[src/rtl/apb8_bridge_pkg.sv]
// Shared types and helpers for the 64-bit host to 8-bit APB bridge.
package apb8_bridge_pkg;

    // Bridge sequencing states.
    typedef enum logic [1:0] {
        ST_IDLE   = 2'd0,
        ST_SETUP  = 2'd1,
        ST_ACCESS = 2'd2,
        ST_RESP   = 2'd3
    } state_t;

    // Read size encodings on req_size.
    typedef enum logic [1:0] {
        SIZE_1B = 2'd0,
        SIZE_2B = 2'd1,
        SIZE_4B = 2'd2,
        SIZE_8B = 2'd3
    } size_t;

    localparam int LANES = 8;

    // Number of byte lanes touched by a read of the given size.
    function automatic logic [3:0] size_lanes(input size_t size);
        logic [3:0] n;
        case (size)
            SIZE_1B: n = 4'd1;
            SIZE_2B: n = 4'd2;
            SIZE_4B: n = 4'd4;
            default: n = 4'd8;
        endcase
        return n;
    endfunction

    // True when a read starting at lane would run past lane 7.
    function automatic logic read_overflow(input logic [2:0] lane, input size_t size);
        return ({1'b0, lane} + size_lanes(size)) > 4'd8;
    endfunction

    // Consecutive-lane mask for a read; lanes beyond 7 fall off the top.
    function automatic logic [7:0] read_mask(input logic [2:0] lane, input size_t size);
        logic [15:0] m;
        m = (16'd1 << size_lanes(size)) - 16'd1;
        m = m << lane;
        return m[7:0];
    endfunction

endpackage

[src/rtl/apb8_lane_pick.sv]
// Lowest-set-bit picker: returns the index of the lowest pending byte lane.
module apb8_lane_pick
    import apb8_bridge_pkg::*;
(
    input  logic [7:0] i_mask,
    output logic [2:0] o_lane,
    output logic       o_any
);

    // Scan from the top so the lowest set bit wins.
    always_comb begin
        o_lane = 3'd0;
        for (int i = LANES - 1; i >= 0; i--) begin
            if (i_mask[i]) begin
                o_lane = 3'(i);
            end
        end
        o_any = |i_mask;
    end

endmodule

[src/rtl/apb8_host_bridge.sv]
// 64-bit host request/response port to an 8-bit APB master. Each enabled
// byte lane becomes one APB transfer, lowest lane first.
//
// Handshakes: a request transfers on a clock edge where req_valid and
// req_ready are both 1; a response transfers on an edge where rsp_valid and
// rsp_ready are both 1. rsp_valid, rsp_rdata and rsp_err are held stable
// until that edge. The APB side is a plain SETUP/ACCESS master that waits
// for pready, bounded by TIMEOUT_CYCLES.
module apb8_host_bridge
    import apb8_bridge_pkg::*;
#(
    parameter int TIMEOUT_CYCLES = 255,
    parameter int ADDR_W         = 32
) (
    input  logic              clk_i,
    input  logic              rst_i,
    input  logic              req_valid,
    output logic              req_ready,
    input  logic              req_write,
    input  logic [ADDR_W-1:0] req_addr,
    input  logic [1:0]        req_size,
    input  logic [63:0]       req_wdata,
    input  logic [7:0]        req_wstrb,
    output logic              rsp_valid,
    input  logic              rsp_ready,
    output logic [63:0]       rsp_rdata,
    output logic              rsp_err,
    output logic              psel,
    output logic              penable,
    output logic              pwrite,
    output logic [ADDR_W-1:0] paddr,
    output logic [7:0]        pwdata,
    input  logic              pready,
    input  logic              pslverr,
    input  logic [7:0]        prdata,
    output logic [1:0]        dbg_state
);

    // Last ACCESS cycle index before a byte is forced to error.
    localparam logic [9:0] TO_LAST = 10'(TIMEOUT_CYCLES - 1);

    state_t            r_state;
    logic [7:0]        r_mask;
    logic [2:0]        r_lane;
    logic [ADDR_W-4:0] r_base;
    logic [63:0]       r_wdata;
    logic              r_write;
    logic [9:0]        r_cnt;
    logic              r_psel;
    logic              r_penable;
    logic              r_pwrite;
    logic [ADDR_W-1:0] r_paddr;
    logic [7:0]        r_pwdata;
    logic              r_rsp_valid;
    logic [63:0]       r_rsp_rdata;
    logic              r_rsp_err;

    logic [7:0]        w_new_mask;
    logic [7:0]        w_mask_rest;
    logic [7:0]        w_pick_in;
    logic [2:0]        w_pick_lane;
    logic              w_pick_any;
    logic              w_rd_ovf;

    // Lane mask of an incoming request and of the lanes still pending.
    always_comb begin
        w_new_mask  = req_write ? req_wstrb : read_mask(req_addr[2:0], size_t'(req_size));
        w_rd_ovf    = !req_write && read_overflow(req_addr[2:0], size_t'(req_size));
        w_mask_rest = r_mask & ~(8'd1 << r_lane);
        w_pick_in   = (r_state == ST_IDLE) ? w_new_mask : w_mask_rest;
    end

    apb8_lane_pick u_lane_pick (
        .i_mask (w_pick_in),
        .o_lane (w_pick_lane),
        .o_any  (w_pick_any)
    );

    // Bridge FSM with registered APB and response outputs.
    always_ff @(posedge clk_i or posedge rst_i) begin
        if (rst_i) begin
            r_state     <= ST_IDLE;
            r_mask      <= '0;
            r_lane      <= '0;
            r_base      <= '0;
            r_wdata     <= '0;
            r_write     <= 1'b0;
            r_cnt       <= '0;
            r_psel      <= 1'b0;
            r_penable   <= 1'b0;
            r_pwrite    <= 1'b0;
            r_paddr     <= '0;
            r_pwdata    <= '0;
            r_rsp_valid <= 1'b0;
            r_rsp_rdata <= '0;
            r_rsp_err   <= 1'b0;
        end else begin
            case (r_state)
                ST_IDLE: begin
                    if (req_valid) begin
                        r_write     <= req_write;
                        r_base      <= req_addr[ADDR_W-1:3];
                        r_wdata     <= req_wdata;
                        r_rsp_rdata <= '0;
                        r_rsp_err   <= 1'b0;
                        if (w_rd_ovf) begin
                            r_rsp_err   <= 1'b1;
                            r_rsp_valid <= 1'b1;
                            r_state     <= ST_RESP;
                        end else if (!w_pick_any) begin
                            r_rsp_valid <= 1'b1;
                            r_state     <= ST_RESP;
                        end else begin
                            r_mask    <= w_new_mask;
                            r_lane    <= w_pick_lane;
                            r_psel    <= 1'b1;
                            r_penable <= 1'b0;
                            r_pwrite  <= req_write;
                            r_paddr   <= {req_addr[ADDR_W-1:3], w_pick_lane};
                            r_pwdata  <= req_wdata[{w_pick_lane, 3'b000} +: 8];
                            r_state   <= ST_SETUP;
                        end
                    end
                end
                ST_SETUP: begin
                    r_penable <= 1'b1;
                    r_cnt     <= '0;
                    r_state   <= ST_ACCESS;
                end
                ST_ACCESS: begin
                    if (pready || (r_cnt == TO_LAST)) begin
                        // Byte done: record data/error, then next lane or respond.
                        if (pready) begin
                            if (!r_write) begin
                                r_rsp_rdata[{r_lane, 3'b000} +: 8] <= prdata;
                            end
                            r_rsp_err <= r_rsp_err | pslverr;
                        end else begin
                            r_rsp_err <= 1'b1;
                        end
                        r_mask <= w_mask_rest;
                        if (w_pick_any) begin
                            r_lane    <= w_pick_lane;
                            r_penable <= 1'b0;
                            r_paddr   <= {r_base, w_pick_lane};
                            r_pwdata  <= r_wdata[{w_pick_lane, 3'b000} +: 8];
                            r_state   <= ST_SETUP;
                        end else begin
                            r_psel      <= 1'b0;
                            r_penable   <= 1'b0;
                            r_pwrite    <= 1'b0;
                            r_paddr     <= '0;
                            r_pwdata    <= '0;
                            r_rsp_valid <= 1'b1;
                            r_state     <= ST_RESP;
                        end
                    end else begin
                        r_cnt <= r_cnt + 10'd1;
                    end
                end
                ST_RESP: begin
                    if (rsp_ready) begin
                        r_rsp_valid <= 1'b0;
                        r_state     <= ST_IDLE;
                    end
                end
                default: r_state <= ST_IDLE;
            endcase
        end
    end

    assign req_ready = (r_state == ST_IDLE);
    assign rsp_valid = r_rsp_valid;
    assign rsp_rdata = r_rsp_rdata;
    assign rsp_err   = r_rsp_err;
    assign psel      = r_psel;
    assign penable   = r_penable;
    assign pwrite    = r_pwrite;
    assign paddr     = r_paddr;
    assign pwdata    = r_pwdata;
    assign dbg_state = r_state;

endmodule

[config.mk]
export PLATFORM = ihp-sg13g2
export DESIGN_NAME = apb8_host_bridge
export DESIGN_NICKNAME = d
export VERILOG_FILES = /design/src/rtl/apb8_bridge_pkg.sv /design/src/rtl/apb8_lane_pick.sv /design/src/rtl/apb8_host_bridge.sv
export SDC_FILE = /design/constraint.sdc
export NUM_CORES = 1
export LEC_CHECK = 0
export ABC_AREA = 1
export BUFFER_PORTS_ARGS = -buffer_cell sg13g2_buf_1
export CORE_ASPECT_RATIO = 0.9
export CORE_MARGIN = 20
export CORE_UTILIZATION = 55
export DETAILED_ROUTE_END_ITERATION = 12
export PLACE_DENSITY = 0.8
export SYNTH_ARGS = -nofsm -noshare
export SYNTH_HDL_FRONTEND = slang
export SYNTH_SLANG_ARGS = --single-unit
[constraint.sdc]
create_clock -name clk_i -period 9.9 [get_ports clk_i]
set_input_delay 1.485 -clock clk_i [delete_from_list [all_inputs] [get_ports clk_i]]
set_output_delay 1.485 -clock clk_i [all_outputs]
set_load 0.03 [all_outputs]
======== Word level (Yosys, flattened, before mapping) ========
Cells that the tools add are included.
storage, ports and cells
  output and inout bits ................... 112
  RAM bits ................................ 0
  memories ................................ 0
  word-level logic and storage cells ...... 138
  ROM bits ................................ 0
  bits of input ports ..................... 121
  latch bits .............................. 0
  register bits after elaboration ......... 226
operators by class
  add/sub/neg operators ................... 4
  div/mod/pow operators ................... 0
  bitwise logic cells ..................... 3
  reductions and logical operators ........ 20
  equality and inequality tests ........... 15
  mux-type cells .......................... 73
  shift operators ......................... 7
  order comparisons ....................... 1
  $mul .................................... 0
operators by type and width
  operator                                                                 number
  64-bit 2-to-1 mux                                                        4
  32-bit 2-to-1 mux                                                        5
  64-bit case mux with 2 select lines                                      1
  64-bit by 7-bit indexed part select with 8-bit output                    2
  8-bit 2-to-1 mux                                                         11
  64-bit bitwise mux                                                       1
  32-bit case mux with 2 select lines                                      1
  8-bit by 8-bit variable shift with 64-bit output (first input constant)  1
  8-bit by 8-bit indexed part select with 64-bit output                    1
  3-bit 2-to-1 mux                                                         12
  8-bit case mux with 2 select lines                                       2
  1-bit 2-to-1 mux                                                         21
  10-bit case mux with 2 select lines                                      1
  2-bit != test (second input constant)                                    8
  1-bit by 4-bit << shifter with 16-bit output (first input constant)      1
  16-bit by 3-bit << shifter with 8-bit output                             1
  16-bit by 1-bit subtractor with 16-bit output (second input constant)    1
  5-bit AND reduction                                                      3
  4-bit case mux with 3 select lines                                       1
  10-bit by 1-bit adder with 10-bit output (second input constant)         1
  10-bit by 8-bit equality test with 1-bit output (second input constant)  1
  10-bit 2-to-1 mux                                                        1
  2-bit 2-to-1 mux                                                         5
  8-bit bitwise AND                                                        1
  24 further kinds                                                         36

======== Depth between registers and ports, before layout ========
Gate-level depths: netlist of the first run.
  depth in word-level cells ............... 20
  depth in mapped cells ................... 25
  gate-level depth less buffers ........... 22

======== Modules after synthesis ========
A second synthesis of the first run with hierarchy kept.
second synthesis, totals
  cells, all modules ...................... 1279
  area, all modules ....................... 20563.0 um2
by module, submodules not included
  module            cells each  sequential area each (um2)  area each (um2)  instances
  apb8_host_bridge  1258        11071.5                     20358.0          1
  apb8_lane_pick    21          0.0                         205.0            1

======== Worst setup path after synthesis of the first run ========
Ideal clock, no wire load.
  kind .................................... input to register
  start point ............................. in req_addr[1]
  end point ............................... reg r_pwdata[6], in the netlist pwdata[6]
  library setup time ...................... 0.123 ns
  required time ........................... 9.777 ns
  stages on the path ...................... 19
  arrival time ............................ 2.748 ns
  path buffers ............................ 4
  slack ................................... 7.029 ns
  cell sequence ........................... buf_8 > nor2_1 > nor2_2 > a21oi_1 > nand2_1 > nand2_2 > nand2_1 > nand2b_1 > nand3_1 > nand2b_2 > nand2_2 > buf_8 > buf_8 > buf_8 > a21oi_1 > nand2_1 > nand3_1 > a21o_1 > a21oi_1
between the ends
  cells in the longest elaborated chain, start to end .. 16
  elaborated cells between the ends (all ways) .. 26
  classes of those cells .................. 1 x add/sub; 1 x order compare; 2 x eq/ne; 3 x shift; 16 x mux; 3 x reduce/logical
ends and longest elaborated chain
  what                                                   line                     text
  start: declaration                                     apb8_host_bridge.sv:20   input logic [ADDR_W-1:0] req_addr,
  16-bit by 3-bit << shifter with 8-bit output           apb8_bridge_pkg.sv:43    m = m << lane;
  8-bit 2-to-1 mux                                       apb8_host_bridge.sv:67   w_new_mask = req_write ? req_wstrb : read_mask(req_addr[2:0], size_t'(req_size));
  8-bit 2-to-1 mux                                       apb8_host_bridge.sv:70   w_pick_in = (r_state == ST_IDLE) ? w_new_mask : w_mask_rest;
  3-bit 2-to-1 mux (8 in series)                         apb8_lane_pick.sv:14     if (i_mask[i]) begin
  64-bit by 7-bit indexed part select with 8-bit output  apb8_host_bridge.sv:120  r_pwdata <= req_wdata[{w_pick_lane, 3'b000} +: 8];
  8-bit 2-to-1 mux                                       apb8_host_bridge.sv:110  end else if (!w_pick_any) begin
  8-bit 2-to-1 mux                                       apb8_host_bridge.sv:106  if (w_rd_ovf) begin
  8-bit 2-to-1 mux                                       apb8_host_bridge.sv:100  if (req_valid) begin
  8-bit case mux with 2 select lines                     apb8_host_bridge.sv:98   case (r_state)
  end signal: assignment                                 apb8_host_bridge.sv:120
  end signal: assignment                                 apb8_host_bridge.sv:146  r_pwdata <= r_wdata[{w_pick_lane, 3'b000} +: 8];
  end: declaration                                       apb8_host_bridge.sv:53   logic [7:0] r_pwdata;
Several ways; a longest one is shown, not always the timed one. The select of a mux whose other input is x is not followed.
A chain may end at the register's enable or synchronous reset.

======== Worst setup path after layout of the first run ========
  start point ............................. in req_write
  end point ............................... reg r_paddr[14], in the netlist paddr[14]
between the ends
  cells in the longest elaborated chain, start to end .. 6
  elaborated cells between the ends (all ways) .. 11
  classes of those cells .................. 2 x eq/ne; 5 x mux; 4 x reduce/logical
ends and longest elaborated chain
  what                                 line                     text
  start: declaration                   apb8_host_bridge.sv:19   input logic req_write,
  8-bit 2-to-1 mux                     apb8_host_bridge.sv:67
  8-bit 2-to-1 mux                     apb8_host_bridge.sv:70
  8-bit OR reduction                   apb8_lane_pick.sv:18     o_any = |i_mask;
  32-bit 2-to-1 mux                    apb8_host_bridge.sv:142  if (w_pick_any) begin
  32-bit 2-to-1 mux                    apb8_host_bridge.sv:131  if (pready || (r_cnt == TO_LAST)) begin
  32-bit case mux with 2 select lines  apb8_host_bridge.sv:98
  end signal: assignment               apb8_host_bridge.sv:119  r_paddr <= {req_addr[ADDR_W-1:3], w_pick_lane};
  end signal: assignment               apb8_host_bridge.sv:145  r_paddr <= {r_base, w_pick_lane};
  end: declaration                     apb8_host_bridge.sv:52   logic [ADDR_W-1:0] r_paddr;
Several ways; a longest one is shown, not always the timed one. The select of a mux whose other input is x is not followed.

==> results of run 1 <==
state kept, by name, indices dropped and copies added, names as in the netlist, 3 cells and up:
register and count:
r_base 29, pwdata 8, rsp_rdata 64, r_cnt 10, r_lane 3, r_mask 8, paddr 32, r_wdata 64
final timing paths:
path	to	cells past startpoint
worst max-delay path	paddr[14]$_DFFE_PP0P_	17
worst min-delay path	paddr[0]$_DFFE_PP0P_	2
worst max register to register	paddr[14]$_DFFE_PP0P_	18
worst min register to register	paddr[0]$_DFFE_PP0P_	2
max in group asynchronous	paddr[11]$_DFFE_PP0P_	8
min in group asynchronous	rsp_rdata[29]$_DFFE_PP0P_	2
routing by layer:
layer	track usage [%]	vias up	wire length [microns]
Metal1	-	5214	-
Metal2	26.4	4814	23300
Metal3	18.7	306	22900
Metal4	0.101	8	1740
Metal5	0	-	15
report_power, final:
| group | internal, mW | switching [mW] |
|---|---|---|
| sequential | 1.72 | 0.121 |
| combinational | 0.550 | 1.08 |
| clock | 0.550 | 0.274 |
| total | 2.82 | 1.48 |
per-stage QoR:
stage / std cells / total power [mW]
3_3_place_gp: 1591 / 3.41
4_1_cts: 1633 / 4.29
6_report: 1633 / 4.30
5_1_grt: 1633 / 4.53
3_5_place_dp: 1591 / 3.46
2_1_floorplan: 1305 / 3.20
cell usage after synthesis, types with 30 or more instances:
master,count,area share (%)
nand2_2,30,1.5
dfrbpq_1,226,52
buf_1,41,1.4
nor2_1,65,2.2
mux2_1,62,5.3
nand3_1,88,3.7
inv_1,123,3.1
a21oi_1,82,3.5
nand2_1,179,6.1
nand4_1,49,2.5
a22oi_1,34,1.7
o21ai_1,164,6.9
final cells by class:
cell class                      count  area, sq um  share of cell area [%]
Multi-Input combinational cell    842         8230                    33.4
Inverter                          141          847                    3.44
Sequential cell                   226        11100                    44.9
Clock buffer                       42         1710                    6.94
Timing Repair Buffer              382         2770                    11.3
worst max-delay path, stage by stage:
cell and delay, ns:
buf_1 0.13, inv_2 0.12, o21ai_1 0.15, a21oi_2 0.21, nand2_2 0.11, nor2_2 0.12, inv_4 0.08, nor2_2 0.15
nand2_2 0.08, nand2_2 0.10, buf_1 0.17, buf_1 0.17, buf_1 0.18, buf_1 0.16, buf_1 0.18, nand2_1 0.09
o21ai_1 0.05
kinds of logic after synthesis:
kind of cell	Yosys count	synth area share, %
multiplexers	62	5.25
flip-flops	226	51.7
AND/OR/NAND/NOR	480	19.7
AO/OA/AOI/OAI	300	13.4
buffers and inverters	237	9.91
==> results.cfg, run 1 <==
[outcome]
run_status = finished, final reports clean

[clock_tree]
numCtsBuffers = 38
postCtsSetupBuffers = 0
tritoncts = built
clock-root-buffer = buf_8
cts_buffer_depth = 3
hold_buffers = 0
cts_num_sinks = 226
clk_pin_slew_worst_paths_ns = 0.02
worstSkewPairLatency_ns = 0.29
cts_resized = 0
h-tree-depth = 3

[min_path]
hold_start = paddr[0]$_DFFE_PP0P_
hold_path.class = reg2reg

[floorplan]
row_count = 48
fp.dieW_microns = 248
io_pins = 233
core_region_area_sq_um = 37700
taps = 0
die-area_sq_um = 56400
die_h_microns = 227
start_util_pct = 56.8

[place]
portBuffers = 232
dpl_cell_area_sq_um = 22900
place_congestion = 0.552
place_ws_ns = 6.03
dp_hpwl_mm = 38.1

[worst_setup_path]
cp_max_fo = 8
rrSetupSlack_ns = 6.86
crit_path_start_kind = input pin
arrival_ns = 3.74
required_ns = 10.06
end_kind = flip-flop
worstReg2RegStart = dbg_state[0]$_DFFE_PP0P_
cp-startpoint = req_write
path_class = in2reg

[grt]
grt_usage_pct = 11.1
grt.overflow.total = 0
antenna_found_initial = 0
grt_max_degree = 9
grt_first_pass_wirelength_mm = 73.3
grt_pass1_vias = 10400

[drt]
drt-total-wl_mm = 47.9
drt_pre_antenna_iters = 5
routed_via_density = 6.33
final_antenna_net_count = 0
wl_per_cell_microns = 29.4
drt_iter0_drc = 523
drc_errors = 0
vias = 10300

[timing]
setup_violations = 0
fmax_mhz = 279
grt_setup_unrepaired = false
fin_skew_ns = 0.00764
drv_slew = 0
fanout_violations = 0
fin_crit_ns = 3.59
tns_ns = 0
holdWs_ns = 0.283
finalCritPeriodShare_pct = 36.2
tightestPinTransition_ns = 0.450
hold_viol_final = 0
max_slew_margin_pct = 82.1
fin_ws_ns = 6.31

[synthesis]
syn_nets = 1426
yosys_register_bits = 226
ys.flop_type = dfrbpq_1
ys_seq_area_share_pct = 51.7
ys_types = 30
syn-instance-count = 1305
synth_warnings = 1
synthesis.area_sq_um = 21400
avgSynthCellArea_sq_um = 16.4

[layout]
fillers = 1837
final_layout_size_suffix_gt1_share_pct = 8.08
final_common_cell = buf_1
area_growth_pct = 15.0
final_cell_mix = buf_1 (382), dfrbpq_1 (226), nand2_1 (179)
final_nets = 1752
finish.instance_area_sq_um = 24600
antennaDiodeCount = 0
post-route-util_pct = 65.3

[pwr]
power_density_nw_per_um2 = 175
power_leakage_nw = 973
peakVddDrop_v = 0.00899

[job]
cap_violations = 0
Note: power is estimated with default switching activity, not from simulation.
==> run 2: changes to the inputs <==
==> constraint.sdc (replaced) <==
create_clock -name clk_i -period 3.7 [get_ports clk_i]
set_input_delay 0.555 -clock clk_i [delete_from_list [all_inputs] [get_ports clk_i]]
set_output_delay 0.555 -clock clk_i [all_outputs]
set_load 0.03 [all_outputs]
==> results.cfg, run 2 (same netlist as run 1, synthesis figures left out) <==
[min_path]
hold_path.class = reg2reg
hold_start = paddr[14]$_DFFE_PP0P_

[grt]
use_metal3_pct = 18.7
grtUsagemetal2_pct = 26.5
grt_first_pass_wirelength_mm = 73.9
busiest_layer = Metal2
grt_pass1_vias = 10500
grt_max_degree = 9
antenna_found_initial = 0
grtUsagemetal4_pct = 0.296
grt.overflow.total = 0
grt_usage_pct = 11.2

[timing]
fin_crit_ns = 2.58
setup_violations = 0
fmax_mhz = 387
fin_skew_ns = 0.00752
fanout_violations = 0
tightestPinTransition_ns = 0.489
max_slew_margin_pct = 80.5
tns_ns = 0
drv_slew = 0
grt_setup_unrepaired = false
finalCritPeriodShare_pct = 69.9
hold_viol_final = 0
holdWs_ns = 0.286

[clock_tree]
clock-root-buffer = buf_8
hold_buffers = 0
clk_pin_slew_worst_paths_ns = 0.03
cts_buffer_depth = 3
tritoncts = built
cts_resized = 0
postCtsSetupBuffers = 0
h-tree-depth = 3
worstSkewPairLatency_ns = 0.29
cts_num_sinks = 226
numCtsBuffers = 38

[worst_setup_path]
cp_max_fo = 8
crit_path_start_kind = flip-flop
arrival_ns = 2.73
required_ns = 3.85
end_kind = flip-flop
path_class = reg2reg
worstReg2RegStart = dbg_state[0]$_DFFE_PP0P_
cp-startpoint = dbg_state[0]$_DFFE_PP0P_

[layout]
final_layout_size_suffix_gt1_share_pct = 8.20
final_cell_mix = buf_1 (383), dfrbpq_1 (226), nand2_1 (179)
area_growth_pct = 15.0
antennaDiodeCount = 0
final_nets = 1754
final_common_cell = buf_1
post-route-util_pct = 65.4
fillers = 1886

[floorplan]
die-area_sq_um = 56400
taps = 0
start_util_pct = 56.8
die_h_microns = 227
core_region_area_sq_um = 37700
fp.dieW_microns = 248
row_count = 48
io_pins = 233

[drt]
vias = 10200
routed_via_density = 6.26
drt_pre_antenna_iters = 5
routed-wl-metal4_mm = 1.69
drt-total-wl_mm = 47.9
drc_errors = 0
drt_iter0_drc = 493
metal3_length_mm = 22.8
drt-metal2-wl_mm = 23.4
wl_per_cell_microns = 29.3
final_antenna_net_count = 0

[pwr]
peakVddDrop_v = 0.0132
power_leakage_nw = 966
power_density_nw_per_um2 = 465

[place]
portBuffers = 232
dp_hpwl_mm = 37.9
place_congestion = 0.557

[outcome]
run_status = finished, final reports clean

[job]
cap_violations = 0
run 2: path summary, 6_finish.rpt:
path,depth (start not counted),end,slack [ns]
setup / recovery,16,paddr[9]$_DFFE_PP0P_,1.12
hold / removal,2,paddr[14]$_DFFE_PP0P_,0.29
setup reg to reg,16,paddr[9]$_DFFE_PP0P_,1.12
hold reg to reg,2,paddr[14]$_DFFE_PP0P_,0.29
max in group asynchronous,6,r_base[9]$_DFFE_PP0P_,2.16
min in group asynchronous,2,r_wdata[0]$_DFFE_PP0P_,0.55
run 2: critical path, cell delays in order (launching register included):
cell,delay (ns)
dfrbpq_1,0.24
nor2_1,0.26
buf_1,0.23
nor2_1,0.07
a21oi_1,0.14
nand2_2,0.09
nor2_2,0.11
inv_4,0.08
nor2_2,0.14
nand2_2,0.08
nand2_2,0.10
buf_1,0.21
buf_1,0.19
buf_1,0.17
buf_1,0.19
nand2_1,0.10
o21ai_1,0.06
run 2: metrics by stage:
step / instances / setup WS [ns] / total power [mW] / area [sq um]
2_1_floorplan: 1305 / 0.999 / 8.52 / 21400
3_3_place_gp: 1593 / 1.00 / 9.08 / 22900
3_5_place_dp: 1593 / 0.892 / 9.21 / 22900
4_1_cts: 1635 / 1.12 / 11.4 / 24700
5_1_grt: 1635 / 0.877 / 12.1 / 24700
6_report: 1635 / 1.12 / 11.5 / 24700
run 2: cell type report:
cell class	count	area (sq um)	area share, %
flip-flops and latches	226	11100	44.9
multi-input cells	842	8230	33.4
repair buffers	384	2790	11.3
inverters	141	849	3.44
clock buffers	42	1710	6.93
run 2: layer usage:
layer,vias up,share of wire [%]
Metal1,5228,-
Metal2,4744,49
Metal3,269,48
Metal4,2,3.5
Metal5,-,0.010
run 2: power by group:
group | internal, mW | switching (mW)
Sequential | 4.61 | 0.324
Clock | 1.47 | 0.740
Combinational | 1.47 | 2.86
==> run 3: changes to the inputs <==
==> constraint.sdc (replaced) <==
create_clock -name clk_i -period 2.6 [get_ports clk_i]
set_input_delay 0.39 -clock clk_i [delete_from_list [all_inputs] [get_ports clk_i]]
set_output_delay 0.39 -clock clk_i [all_outputs]
set_load 0.03 [all_outputs]
==> results.cfg, run 3 (same netlist as run 1, synthesis figures left out) <==
[worst_setup_path]
path_cells = nor2_1 > buf_1 > buf_1 > nand2_2 > a21oi_2 > nand2_1 > a21oi_2 > inv_8 > buf_1 > a21oi_1 > o21ai_1 > nand2_1 > nand2_1 > nand2_1 > nand2_1 > nand2b_1 > nand2_1 > nand2_1
critical_path.slowest_cell = nor2_1
slowest_delay_ns = 0.31
cpMostUsedCell = nand2_1
crit_path_start_kind = flip-flop
cp_num_buf_inv = 4
crit_family = simple AND/OR/NAND/NOR gates
path_class = reg2reg
r2r_cells = 18
rrSetupSlack_ns = 0.25
required_ns = 2.78
end_kind = flip-flop
rr_endpoint = pwdata[3]$_DFFE_PP0P_
arrival_ns = 2.53
worstReg2RegStart = dbg_state[1]$_DFFE_PP0P_
cp_max_fo = 8

[floorplan]
die-area_sq_um = 56400
taps = 0
die_h_microns = 227
start_util_pct = 56.8
row_count = 48
fp.dieW_microns = 248
core_region_area_sq_um = 37700
io_pins = 233

[place]
portBuffers = 232
place_congestion = 0.556
dp_hpwl_mm = 38.5

[timing]
drv_slew = 0
fmax_mhz = 425
fin_crit_ns = 2.35
fanout_violations = 0
fin_skew_ns = 0.0109
tightestPinTransition_ns = 0.339
grt_setup_unrepaired = false
hold_viol_final = 0
tns_ns = 0
setup_violations = 0
max_slew_margin_pct = 86.5
finalCritPeriodShare_pct = 90.5

[grt]
grt_pass1_vias = 10600
grt_usage_pct = 11.3
grt.overflow.total = 0
antenna_found_initial = 0
grt_max_degree = 9
grt_first_pass_wirelength_mm = 74.9

[pwr]
power_leakage_nw = 963
swShare_pct = 34.2
p_total_mw = 16.4
p_sw_mw = 5.62
power_density_nw_per_um2 = 663
peakVddDrop_v = 0.0927
pwr-share-comb_pct = 38.1
power.internal_mw = 10.8
power.share.clock_pct = 19.1
seqPwrFrac_pct = 42.8

[layout]
final_cell_mix = buf_1 (382), dfrbpq_1 (226), nand2_1 (179)
post-route-util_pct = 65.8
final_common_cell = buf_1
antennaDiodeCount = 0
area_growth_pct = 15.7
final_layout_size_suffix_gt1_share_pct = 8.98
final_nets = 1767

[drt]
drt_iter0_drc = 585
drt-total-wl_mm = 48.6
vias = 10400
drt_pre_antenna_iters = 5
routed_via_density = 6.29
drc_errors = 0
wl_per_cell_microns = 29.5
final_antenna_net_count = 0

[clock_tree]
tritoncts = built
h-tree-depth = 3
worstSkewPairLatency_ns = 0.30
cts_resized = 0
cts_buffer_depth = 3
cts_num_sinks = 226
numCtsBuffers = 38
clk_pin_slew_worst_paths_ns = 0.03
hold_buffers = 0
postCtsSetupBuffers = 0
clock-root-buffer = buf_8

[job]
cap_violations = 0

[min_path]
hold_path.class = in2reg
holdPathStages = 2
min_to = dbg_state[0]$_DFFE_PP0P_
hold_start = rsp_ready

[outcome]
run_status = finished, final reports clean
## run 3: cell count changes in the layout (fill, tap and decap cells not counted), sizes merged
cell	change
buf	+13
## run 3: worst max path at each step
stage / from / end / slack (ns) / depth (start not counted)
after detailed placement: req_addr[2] / pwdata[2]$_DFFE_PP0P_ / 0.26 / 21
final: dbg_state[1]$_DFFE_PP0P_ / pwdata[3]$_DFFE_PP0P_ / 0.25 / 18
after CTS: dbg_state[1]$_DFFE_PP0P_ / paddr[11]$_DFFE_PP0P_ / 0.27 / 15
after global placement: req_size[0] / pwdata[3]$_DFFE_PP0P_ / 0.34 / 20
after global routing: dbg_state[1]$_DFFE_PP0P_ / pwdata[3]$_DFFE_PP0P_ / 0.09 / 18
after floorplan: rst_i / dbg_state[0]$_DFFE_PP0P_ / 0.06 / 1
## run 3: metal layers
metal / routed length (microns) / GRT usage [%]
Metal5: 50 / 0
Metal2: 23700 / 26.6
Metal3: 23400 / 19.3
Metal4: 1460 / 0.187
## run 3: metrics by stage
stage / hold WS (ns) / worst slack (ns) / instances / area (sq um)
after CTS: 0.253 / 0.275 / 1648 / 24800
after global routing: 0.253 / 0.0851 / 1648 / 24800
after global placement: 0.269 / 0.343 / 1606 / 23100
after floorplan: 0.267 / 0.0638 / 1305 / 21400
final: 0.267 / 0.248 / 1648 / 24800
after detailed placement: 0.276 / 0.263 / 1606 / 23100
## run 3: layout make-up
| class | instances | area, sq um |
|---|---|---|
| clock buffers | 42 | 1710 |
| fillers | 1852 | 12900 |
| inverters | 141 | 849 |
| multi-input cells | 842 | 8230 |
| flip-flops and latches | 226 | 11100 |
| repair buffers | 397 | 2940 |
## run 3: power groups by stage
stage	registers (mW)	clock network [mW]	logic [mW]
3_5_place_dp	7.06	0	6.14
5_1_grt	7.12	3.29	6.91
3_3_place_gp	7.02	0	6.00
2_1_floorplan	7.38	0	4.74
6_report	7.03	3.15	6.26
4_1_cts	7.03	3.16	6.21
